[config.mk]
export PLATFORM = asap7
export DESIGN_NAME = adder_tree_arbiter
export DESIGN_NICKNAME = d
export VERILOG_FILES = /design/src/rtl/adder_tree_pkg.sv /design/src/rtl/adder_tree_arbiter_rr.sv /design/src/rtl/adder_tree_arbiter.sv
export SDC_FILE = /design/constraint.sdc
export NUM_CORES = 1
export LEC_CHECK = 0
export ABC_CLOCK_PERIOD_IN_PS = 910
export BUFFER_PORTS_ARGS = -buffer_cell BUFx2_ASAP7_75t_R
export CORE_AREA = 1 1 49.4 49.6
export CORNER = TC
export CTS_BUF_LIST = BUFx4_ASAP7_75t_R
export DETAILED_ROUTE_END_ITERATION = 8
export DIE_AREA = 0 0 50.4 50.6
export GPL_ROUTABILITY_DRIVEN = 0
export HOLD_SLACK_MARGIN = 12.0
export PLACE_DENSITY = 0.34
export SYNTH_ARGS = -nofsm -noshare
export SYNTH_HDL_FRONTEND = slang
export SYNTH_HIERARCHICAL = 1
export SYNTH_MINIMUM_KEEP_SIZE = 0
export SYNTH_SLANG_ARGS = --single-unit
[constraint.sdc]
# times in ps, capacitances in fF
create_clock -name clk -period 910 [get_ports clk]
set_input_delay 136.5 -clock clk [delete_from_list [all_inputs] [get_ports clk]]
set_output_delay 136.5 -clock clk [all_outputs]
set_load 2 [all_outputs]
[src/rtl/adder_tree_pkg.sv]
// Shared defaults and sizing helpers for the adder tree and its arbiter.
// Provides operand count/width defaults, tree latency and ID width.
package adder_tree_pkg;

  localparam int NUM_DEF = 18;
  localparam int LEN_DEF = 16;

  // One register level per halving of the operand count.
  function automatic int tree_lat_f(input int n);
    return $clog2(n);
  endfunction

  function automatic int id_w_f(input int n);
    return (n > 1) ? $clog2(n) : 1;
  endfunction

endpackage

[src/rtl/adder_tree_arbiter_rr.sv]
// Round-robin one-hot grant: scans req from ptr upward, wrapping mod N.
// in: en, req[N], ptr; out: grant[N] (one-hot), gidx, any.
module rr_arbiter
  import adder_tree_pkg::*;
#(
  parameter  int N  = 4,
  localparam int IW = id_w_f(N)
) (
  input  logic          en,
  input  logic [N-1:0]  req,
  input  logic [IW-1:0] ptr,
  output logic [N-1:0]  grant,
  output logic [IW-1:0] gidx,
  output logic          any
);

  int idx;

  always_comb begin
    grant = '0;
    gidx  = '0;
    any   = 1'b0;
    idx   = 0;
    for (int i = 0; i < N; i++) begin
      idx = int'(ptr) + i;
      if (idx >= N)
        idx = idx - N;
      if (en && !any && req[idx]) begin
        any        = 1'b1;
        grant[idx] = 1'b1;
        gidx       = IW'(idx);
      end
    end
  end

endmodule

[src/rtl/adder_tree_arbiter.sv]
// Shares one pipelined adder tree among NREQ requesters, tagging sums with IDs.
// in: en, req_valid/req_data, tree_sum; out: req_ready, tree_in, res_*, busy.
module adder_tree_arbiter
  import adder_tree_pkg::*;
#(
  parameter  int NUM      = NUM_DEF,
  parameter  int LEN      = LEN_DEF,
  parameter  int NREQ     = 4,
  parameter  int TREE_LAT = tree_lat_f(NUM_DEF),
  localparam int ID_W     = id_w_f(NREQ)
) (
  input  logic                    clk,
  input  logic                    rst_n,
  input  logic                    en,
  input  logic [NREQ-1:0]         req_valid,
  input  logic [NREQ*NUM*LEN-1:0] req_data,
  output logic [NREQ-1:0]         req_ready,
  output logic [NUM*LEN-1:0]      tree_in,
  input  logic [LEN-1:0]          tree_sum,
  output logic                    res_valid,
  output logic [ID_W-1:0]         res_id,
  output logic [LEN-1:0]          res_sum,
  output logic                    busy
);

  localparam int VW = NUM * LEN;

  logic [ID_W-1:0] ptr;
  logic [ID_W-1:0] ptr_nxt;
  logic [ID_W-1:0] gidx;
  logic            acc;

  rr_arbiter #(.N(NREQ)) u_arb (
    .en    (en),
    .req   (req_valid),
    .ptr   (ptr),
    .grant (req_ready),
    .gidx  (gidx),
    .any   (acc)
  );

  always_comb begin
    ptr_nxt = '0;
    if (int'(gidx) != NREQ - 1)
      ptr_nxt = gidx + 1'b1;
  end

  always_ff @(posedge clk or negedge rst_n) begin
    if (!rst_n) begin
      ptr     <= '0;
      tree_in <= '0;
    end else if (acc) begin
      ptr     <= ptr_nxt;
      tree_in <= req_data[int'(gidx)*VW +: VW];
    end
  end

  // Entry 0 lines up with tree_in; entry TREE_LAT lines up
  // with the matching tree_sum, so it is the last stage.
  logic [TREE_LAT:0] tv;
  logic [ID_W-1:0]   tid [TREE_LAT+1];

  always_ff @(posedge clk or negedge rst_n) begin
    if (!rst_n) begin
      tv <= '0;
      for (int i = 0; i <= TREE_LAT; i++)
        tid[i] <= '0;
    end else begin
      tv[0] <= acc;
      if (acc)
        tid[0] <= gidx;
      for (int i = 1; i <= TREE_LAT; i++) begin
        tv[i]  <= tv[i-1];
        tid[i] <= tid[i-1];
      end
    end
  end

  always_ff @(posedge clk or negedge rst_n) begin
    if (!rst_n) begin
      res_valid <= 1'b0;
      res_id    <= '0;
      res_sum   <= '0;
    end else begin
      res_valid <= tv[TREE_LAT];
      if (tv[TREE_LAT]) begin
        res_id  <= tid[TREE_LAT];
        res_sum <= tree_sum;
      end
    end
  end

  assign busy = (|tv) | res_valid;

endmodule

==> flow_summary.ini, run 1 <==
[setup_path]
r2r_setup_slack_ps = 159
timing.rr.start = ptr[0]$_DFFE_PN0P_
r2r_end = tree_in[133]$_DFFE_PN0P_
crit_path_start = ptr[0]$_DFFE_PN0P_
cp-start-kind = flop
path_buf_inv = 5
crit_path_end_kind = flop
crit_required_ps = 1022
critical_path_class = reg2reg
cp_max_fo = 91
cp.depth = 11
cpMaxStageDelayCell = INVx1
critPathTopFamily = buffers and inverters
path_cells = INVx1 -> INVx1 -> AO21x1 -> AO22x1 -> OAI21x1 -> AO22x2 -> INVx13 -> BUFx24 -> BUFx6f -> AO21x1 -> AO222x2
max_stage_delay_ps = 78
worstRegToRegCells = 11
crit_end = tree_in[133]$_DFFE_PN0P_
crit_arrival_ps = 863

[finish]
diodes = 0
num-nets-final = 5484
final_layout_size_suffix_gt1_share_pct = 55.9
nFillCells = 10600
stdcell_count = 4804
area_growth_pct = 39.2
fin_util_pct = 20.4

[die]
dieHeight_um = 50.6
pin_count = 1487
initial_core_util_pct = 14.7
dieArea_mm2 = 0.00255
rows = 179
die_x_um = 50.4
core_area_mm2 = 0.00234

[synth]
ys_async_sr_fraction_pct = 100
synthMostInstantiatedCell = INVx1
ys_top_cells_by_count = INVx1, DFFASRHQNx1, AND2x2, AO21x1
synth_cells = 2593
ys_top_cells_by_area = DFFASRHQNx1, AOI221x1, AND2x2
yosys.cell_types.count = 40
synth_top_cell_by_area = DFFASRHQNx1
ys_ff_latch = 327
yosysWarnings = 33
avgSynthCellArea_um2 = 0.132
netlist.area_leader.share_pct = 36.2
synthFlopType = DFFASRHQNx1
netlist_area_um2 = 342
seq_area_frac_synth_pct = 36.2

[place]
place_inst = 4664
port-buffer-count = 1486
dp.final_hpwl_mm = 16.7

[timing]
max-slew-margin-rel_pct = 12.3
report.final.slew_viol_count = 0
post-route-period-util_pct = 82.5
clock_skew_ps = 8.42
tns_ps = 0
fmax_ghz = 1.33
hold_viol_final = 0
tightest_slew_ps = 281
rsz0062_at_grt = no
setup_viol_count_final = 0
period_minus_slack_ps = 751

[cts]
postCtsHoldBufs = 10
insertion_delay_ps = 119
cts_tree = done
cts.sinks = 327
cts_max_path_buffers = 3
post_cts_resized = 0
cts_setup_buffers = 0
numCtsBuffers = 75
path_clk_slew_ps = 18
cts_root_buf = BUFx4
htree_levels = 3

[routing]
drc = 0
num_vias = 34300
wl_mm = 20.7
drt_iter0_drc = 641
first_pass_iters = 4
ant_nets = 0
drt-wirelength-per-cell_um = 4.31
via_per_inst = 7.15

[power_and_ir_drop]
cellPowerDensity_mw_per_mm2 = 8330
p_leak_nw = 339
vdd_drop_max_mv = 3.01

[worst_hold_path]
hp-class = in2reg

[global_route]
track_usage_pct = 9.34
grt_max_degree = 149
grt_pass1_wl_mm = 26.8
grt_pass1_vias = 31300
grt-ovfl-total = 0

[job]
maxCapViolations = 0

[status]
status = complete, no violations
==> worst reg2reg max path: cells and delay by family, from the launching register on <==
kind	cells	stage delay (ps)
AO/OA/AOI/OAI	6	329
buffers and inverters	5	359
flip-flops	1	56
==> sequential cells by signal, summed over array words and instances, names as in the netlist <==
register   count
tv             6
tree_in      288
tid           12
ptr            2
res_sum       16
res_id         2
res_valid      1
==> layout by cell type, fill, tap and decap left out, drive strengths merged, types with 3 or more instances in the layout <==
cell type	n
DFFASRHQN	327
NOR2	5
OR3	5
OA211	154
OA21	4
INV	505
TIEHI	327
AND3	8
OR2	150
AOI21	3
AO22	4
NAND2	154
AND2	306
AOI221	148
AND4	5
AO222	140
AO21	305
OAI21	150
BUF	1646
==> worst min path at each step <==
stage | from | to | slack [ps] | cells after the start
6_report | tree_sum[10] | res_sum[10]$_DFFE_PN0P_ | 39 | 2
5_1_grt | tree_sum[10] | res_sum[10]$_DFFE_PN0P_ | 15 | 2
4_1_cts | tree_sum[10] | res_sum[10]$_DFFE_PN0P_ | 15 | 2
3_5_place_dp | tid[7]$_DFF_PN0_ | tid[5]$_DFF_PN0_ | 47 | 1
3_3_place_gp | tid[7]$_DFF_PN0_ | tid[5]$_DFF_PN0_ | 47 | 1
2_1_floorplan | tid[2]$_DFF_PN0_ | tid[0]$_DFF_PN0_ | 47 | 1
==> power by group <==
part / internal, mW / switching, mW / leakage, nW / total, mW
Combinational: 1.19 / 1.51 / 267 / 2.70
Clock: 0.204 / 0.196 / 13.4 / 0.400
Sequential: 0.763 / 0.113 / 58.5 / 0.876
Total: 2.16 / 1.82 / 339 / 3.97
==> layout make-up <==
type                    instances  area, µm²  area share [%]
clock buffers                 102       10.4            2.18
clock inverters                22       1.34           0.281
inverters                     483       21.5            4.50
multi-input cells            1551        176            36.8
flip-flops and latches        327        124            26.0
well taps                     448       13.1            2.74
tie cells                     327       14.3            3.00
repair buffers               1544        117            24.5
==> through the flow <==
step | total power, mW | setup slack [ps] | hold WS [ps] | cell area (µm²)
floorplan | 2.96 | 439 | 46.6 | 357
global placement | 3.61 | 240 | 47.4 | 462
detailed placement | 3.61 | 241 | 47.2 | 462
CTS | 4.02 | 238 | 15.5 | 474
global route | 4.19 | 125 | 15.0 | 477
finish | 3.97 | 159 | 39.2 | 477
==> logic make-up (layout without fill, tap and decap cells) <==
group                     after synthesis  count (layout)  synth area share (%)
and+or+nand+nor                       636             636                  16.4
AOI/OAI and AO/OA                     914             914                  34.8
buffers and inverters                 714            2151                  12.5
xor gates and xnor gates                1               1                0.0468
other                                   1             327                0.0128
DFF                                   327             327                  36.2
==> per-layer routing <==
metal	vias up	track usage, %	wire length (µm)
M1	12000	-	-
M2	18700	18.3	7240
M3	2597	16.0	8240
M4	991	6.33	2870
M5	12	6.13	2330
M6	6	0	1
M7	-	0	2
Note: power is estimated with default switching activity, not from simulation.
==> run 2, diff against run 1 <==
--- a/config.mk
+++ b/config.mk
@@ -5,7 +5,8 @@
 export SDC_FILE = /design/constraint.sdc
 export NUM_CORES = 1
 export LEC_CHECK = 0
-export ABC_CLOCK_PERIOD_IN_PS = 910
+export ABC_AREA = 1
+export ABC_CLOCK_PERIOD_IN_PS = 670
 export BUFFER_PORTS_ARGS = -buffer_cell BUFx2_ASAP7_75t_R
 export CORE_AREA = 1 1 49.4 49.6
 export CORNER = TC
@@ -14,7 +15,7 @@
 export DIE_AREA = 0 0 50.4 50.6
 export GPL_ROUTABILITY_DRIVEN = 0
 export HOLD_SLACK_MARGIN = 12.0
-export PLACE_DENSITY = 0.34
+export PLACE_DENSITY = 0.4
 export SYNTH_ARGS = -nofsm -noshare
 export SYNTH_HDL_FRONTEND = slang
 export SYNTH_HIERARCHICAL = 1
==> constraint.sdc (replaced) <==
# times in ps, capacitances in fF
create_clock -name clk -period 670 [get_ports clk]
set_input_delay 100.5 -clock clk [delete_from_list [all_inputs] [get_ports clk]]
set_output_delay 100.5 -clock clk [all_outputs]
set_load 2 [all_outputs]
==> flow_summary.ini, run 2 <==
[timing]
tightest_slew_ps = 233
tns_ps = 0
fmax_ghz = 1.56
clock_skew_ps = 10.3
rsz0062_at_grt = no
hold_viol_final = 0
period_minus_slack_ps = 642
report.final.slew_viol_count = 0
max-slew-margin-rel_pct = 27.3
post-route-period-util_pct = 95.8
setup_viol_count_final = 0

[routing]
drt_iter0_drc = 499
num_vias = 45600
wl_mm = 23.3
ant_nets = 0
via_per_inst = 6.34
drc = 0
drt-wirelength-per-cell_um = 3.24
first_pass_iters = 4

[finish]
final_common_cell = BUFx2
area_growth_pct = 50.2
reg.largest.list = tree_in (288), res_sum (16), tid (12)
nFillCells = 12200
final_layout_size_suffix_gt1_share_pct = 45.3
largest_reg_flops = 288
num-nets-final = 7868
diodes = 0
layout_common_cells = BUFx2, INVx1, AOI21x1, NOR2x1, NAND2x1
largest-register = tree_in
stdcell_count = 7192

[cts]
numCtsBuffers = 76
path_clk_slew_ps = 20
insertion_delay_ps = 119
cts_root_buf = BUFx4
cts.sinks = 327
htree_levels = 3
cts_max_path_buffers = 3
cts_tree = done

[worst_hold_path]
hp-class = in2reg
hold_start = req_data[333]

[setup_path]
crit_arrival_ps = 745
crit_path_end_kind = flop
critical_path_class = reg2reg
cp-start-kind = flop
crit_required_ps = 773
cp_max_fo = 86
r2r_setup_slack_ps = 28
crit_path_start = ptr[0]$_DFFE_PN0P_
timing.rr.start = ptr[0]$_DFFE_PN0P_

[global_route]
grt-ovfl-total = 0
grt_max_degree = 117
grt_pass1_vias = 43100
grt_pass1_wl_mm = 31.1
track_usage_pct = 10.6

[synth]
avgSynthCellArea_um2 = 0.111
synth_cells = 3907
ys_ff_latch = 327
synthMostInstantiatedCell = INVx1
synth_top_cell_by_area = DFFASRHQNx1
netlist_area_um2 = 433
ys_top_cells_by_area = DFFASRHQNx1, AOI21x1, NOR2x1
ys_async_sr_fraction_pct = 100
netlist.area_leader.share_pct = 28.6
yosysWarnings = 33
seq_area_frac_synth_pct = 28.6
ys_top_cells_by_count = INVx1, AOI21x1, NOR2x1
yosys.cell_types.count = 30
synthFlopType = DFFASRHQNx1

[place]
place_inst = 6030
dp.final_hpwl_mm = 19.0
port-buffer-count = 1486

[job]
maxCapViolations = 0

[die]
die_x_um = 50.4
core_area_mm2 = 0.00234
pin_count = 1487
rows = 179
dieArea_mm2 = 0.00255
dieHeight_um = 50.6
initial_core_util_pct = 18.5

[status]
status = complete, no violations
run 2: cell types whose count changed after synthesis, moves of 146 or more:
| cell | before | now |
|---|---|---|
| AND2x2 | 305 | 2 |
| AO21x1 | 305 | 23 |
| AOI21x1 | 3 | 737 |
| AOI221x1 | 148 | 0 |
| INVx1 | 480 | 919 |
| NAND2x1 | 154 | 447 |
| NAND3x1 | 0 | 146 |
| NOR2x1 | 3 | 599 |
| OA211x2 | 154 | 0 |
run 2: cell type report:
cell class | instances | area, µm² | share of cell area (%)
flip-flops and latches | 327 | 124 | 19.1
clock buffers | 103 | 10.5 | 1.62
repair buffers | 2628 | 197 | 30.4
multi-input cells | 2408 | 248 | 38.2
well taps | 448 | 13.1 | 2.01
clock inverters | 26 | 1.94 | 0.298
inverters | 925 | 40.8 | 6.28
tie cells | 327 | 14.3 | 2.20
run 2: timing repair:
item	4_1_cts	5_1_grt
endpoints found under the setup margin	0	73
gates resized for setup	0	6
endpoints found under the hold margin	374	7
setup buffers	0	3
hold buffers	1021	7
run 2: stage by stage:
step / worst slack, ps / area [µm²] / utilization, % / hold slack (ps)
finish: 28.0 / 650 / 27.8 / 32.4
floorplan: 194 / 447 / - / 46.6
CTS: 19.0 / 648 / 27.8 / 12.4
detailed placement: 53.5 / 562 / 24.0 / 47.1
global placement: 59.5 / 562 / 24.0 / 46.7
global route: 4.95 / 650 / 27.8 / 12.1
run 2: layer usage:
layer	up-vias	wire length [µm]	global-route usage [%]
M4	1191	3450	7.30
M2	24300	8850	23.3
M6	14	0	0
M1	16900	-	-
M7	-	1	0
M3	3167	8670	16.8
M5	14	2320	5.90
run 2: critical path: stages (launching register included):
cell	delay (ps)
DFFASRHQNx1	65
INVx1	34
BUFx3	41
XNOR2x1	41
INVx2	21
NOR2x2	17
OAI21x1	28
BUFx3	36
NOR2x1	15
OAI21x1	21
NAND2x2	23
BUFx6f	33
BUFx10	44
AOI21x1	37
OAI21x1	23
BUFx2	33
AOI21x1	11
BUFx2	21
run 2: worst paths after layout:
check | end | cells past startpoint
worst max-delay path | tree_in[182]$_DFFE_PN0P_ | 17
worst min-delay path | tree_in[45]$_DFFE_PN0P_ | 5
worst max register to register | tree_in[182]$_DFFE_PN0P_ | 17
worst min register to register | tid[8]$_DFF_PN0_ | 1
max in group asynchronous | tree_in[90]$_DFFE_PN0P_ | 5
min in group asynchronous | tree_in[235]$_DFFE_PN0P_ | 4
run 2: kinds of logic (layout without fill, tap and decap cells):
kind of cell | after synthesis | after routing | synth area share, %
buf+inv | 1171 | 3682 | 14.0
flops | 327 | 327 | 28.6
compound gates | 920 | 920 | 24.6
simple gates | 1486 | 1486 | 32.6
other cells | 1 | 327 | 0.0101
xor+xnor | 2 | 2 | 0.0775
Power of run 2 is not shown: default switching activity piles up to over one toggle a cycle in this logic, so the estimate is an artifact.
==> run 3, diff against run 2 <==
--- a/config.mk
+++ b/config.mk
@@ -8,14 +8,14 @@
 export ABC_AREA = 1
 export ABC_CLOCK_PERIOD_IN_PS = 670
 export BUFFER_PORTS_ARGS = -buffer_cell BUFx2_ASAP7_75t_R
-export CORE_AREA = 1 1 49.4 49.6
+export CORE_AREA = 1 1 49.8 50
 export CORNER = TC
 export CTS_BUF_LIST = BUFx4_ASAP7_75t_R
 export DETAILED_ROUTE_END_ITERATION = 8
-export DIE_AREA = 0 0 50.4 50.6
+export DIE_AREA = 0 0 50.8 51
 export GPL_ROUTABILITY_DRIVEN = 0
 export HOLD_SLACK_MARGIN = 12.0
-export PLACE_DENSITY = 0.4
+export PLACE_DENSITY = 0.39
 export SYNTH_ARGS = -nofsm -noshare
 export SYNTH_HDL_FRONTEND = slang
 export SYNTH_HIERARCHICAL = 1
==> flow_summary.ini, run 3 (synthesis gave the netlist of run 2 again) <==
[setup_path]
critPathTopFamily = buffers and inverters
r2r_end = tree_in[148]$_DFFE_PN0P_
cp-start-kind = flop
timing.rr.start = ptr[0]$_DFFE_PN0P_
critical_path_class = reg2reg
path_buf_inv = 6
cp_max_fo = 61
crit_path_end_kind = flop
cpMaxStageDelayCell = DFFASRHQNx1
path_cells = INVx2 -> INVx3 -> NAND2x1 -> AOI21x1 -> OAI21x1 -> OAI21x1 -> BUFx6f -> OR3x1 -> BUFx10 -> BUFx6f -> NOR2x1 -> AOI21x1 -> BUFx2
crit_arrival_ps = 741
worstRegToRegCells = 13
r2r_setup_slack_ps = 38
crit_required_ps = 779
max_stage_delay_ps = 68

[routing]
ant_nets = 0
num_vias = 45200
drt-wirelength-per-cell_um = 3.15
wl_m4_mm = 3.15
drc = 0
drt_iter0_drc = 522
wl_mm = 22.6
via_per_inst = 6.30
first_pass_iters = 6
routed-wl-m3_mm = 8.34
wl_m2_mm = 8.74

[global_route]
grt_pass1_vias = 42800
grt-ovfl-total = 0
grt_max_degree = 85
track_usage_pct = 10.2
grt_pass1_wl_mm = 30.5

[job]
maxCapViolations = 0

[place]
dp.final_hpwl_mm = 18.2
port-buffer-count = 1486

[timing]
post-route-period-util_pct = 94.3
fmax_ghz = 1.58
hold_viol_final = 0
report.final.slew_viol_count = 0
setup_viol_count_final = 0
max-slew-margin-rel_pct = 2.52
period_minus_slack_ps = 632
tns_ps = 0
tightest_slew_ps = 312
rsz0062_at_grt = no
clock_skew_ps = 7.43

[cts]
cts_max_path_buffers = 3
numCtsBuffers = 76
htree_levels = 3
path_clk_slew_ps = 19
cts.sinks = 327
cts_tree = done
cts_root_buf = BUFx4
insertion_delay_ps = 116

[finish]
final_common_cell = BUFx2
diodes = 0
final_layout_size_suffix_gt1_share_pct = 45.2
area_growth_pct = 49.8
layout_common_cells = BUFx2, INVx1, AOI21x1, NOR2x1, NAND2x1
largest-register = tree_in
num-nets-final = 7857
largest_reg_flops = 288
reg.largest.list = tree_in (288), res_sum (16), tid (12)

[die]
dieArea_mm2 = 0.00259
rows = 181
core_area_mm2 = 0.00238
pin_count = 1487
die_x_um = 50.8
initial_core_util_pct = 18.2
dieHeight_um = 51

[worst_hold_path]
hold_end = tree_in[40]$_DFFE_PN0P_
hold_depth = 5
hp-class = in2reg
hold_start = req_data[616]

[status]
status = complete, no violations
-- run 3: worst max-delay path by stage --
stage	start	to	cells after the start
global route	ptr[0]$_DFFE_PN0P_	tree_in[149]$_DFFE_PN0P_	13
CTS	ptr[0]$_DFFE_PN0P_	tree_in[29]$_DFFE_PN0P_	16
global placement	ptr[0]$_DFFE_PN0P_	tree_in[90]$_DFFE_PN0P_	14
floorplan	ptr[0]$_DFFE_PN0P_	tree_in[12]$_DFFE_PN0P_	15
detailed placement	ptr[0]$_DFFE_PN0P_	tree_in[90]$_DFFE_PN0P_	14
finish	ptr[0]$_DFFE_PN0P_	tree_in[148]$_DFFE_PN0P_	13
-- run 3: final cells by class --
cell class,count,area [µm²]
inverters,925,40.9
multi-input cells,2408,248
clock buffers,109,11.1
tie cells,327,14.3
well taps,453,13.2
repair buffers,2617,196
clock inverters,14,0.889
flip-flops and latches,327,124
fillers,12300,1730
-- run 3: stage by stage --
stage                     util [%]  instance area (µm²)  hold WS (ps)  cells  setup WS, ps
after global placement        23.5                  560          47.3   6017          41.3
after global routing          27.2                  649          12.0   7180          12.6
final                         27.2                  649          30.1   7180          37.9
after CTS                     27.1                  646          12.2   7157          6.40
after floorplan                  -                  447          46.6   4233           194
after detailed placement      23.5                  560          47.4   6017          30.1
-- run 3: repair_timing --
action	in CTS	in global routing
hold endpoints to repair	378	12
setup endpoints to repair	0	150
hold buffers	1017	17
setup buffers	0	5
-- run 3: layer usage --
layer / vias up / GRT usage (%) / share of wire, %
M1: 16900 / - / -
M2: 24100 / 22.6 / 39
M3: 3067 / 16.0 / 37
M4: 1134 / 6.54 / 14
M5: 10 / 6.09 / 10
M6: 2 / 0 / 0
M7: - / 0 / 0.0044
-- run 3: tightest hold or removal path, cell delays in order --
cell and delay (ps):
BUFx2 15, NOR2x1 9, NOR2x1 14, AOI21x1 13, NAND2x1 8
Power of run 3 is left out for the same reason.
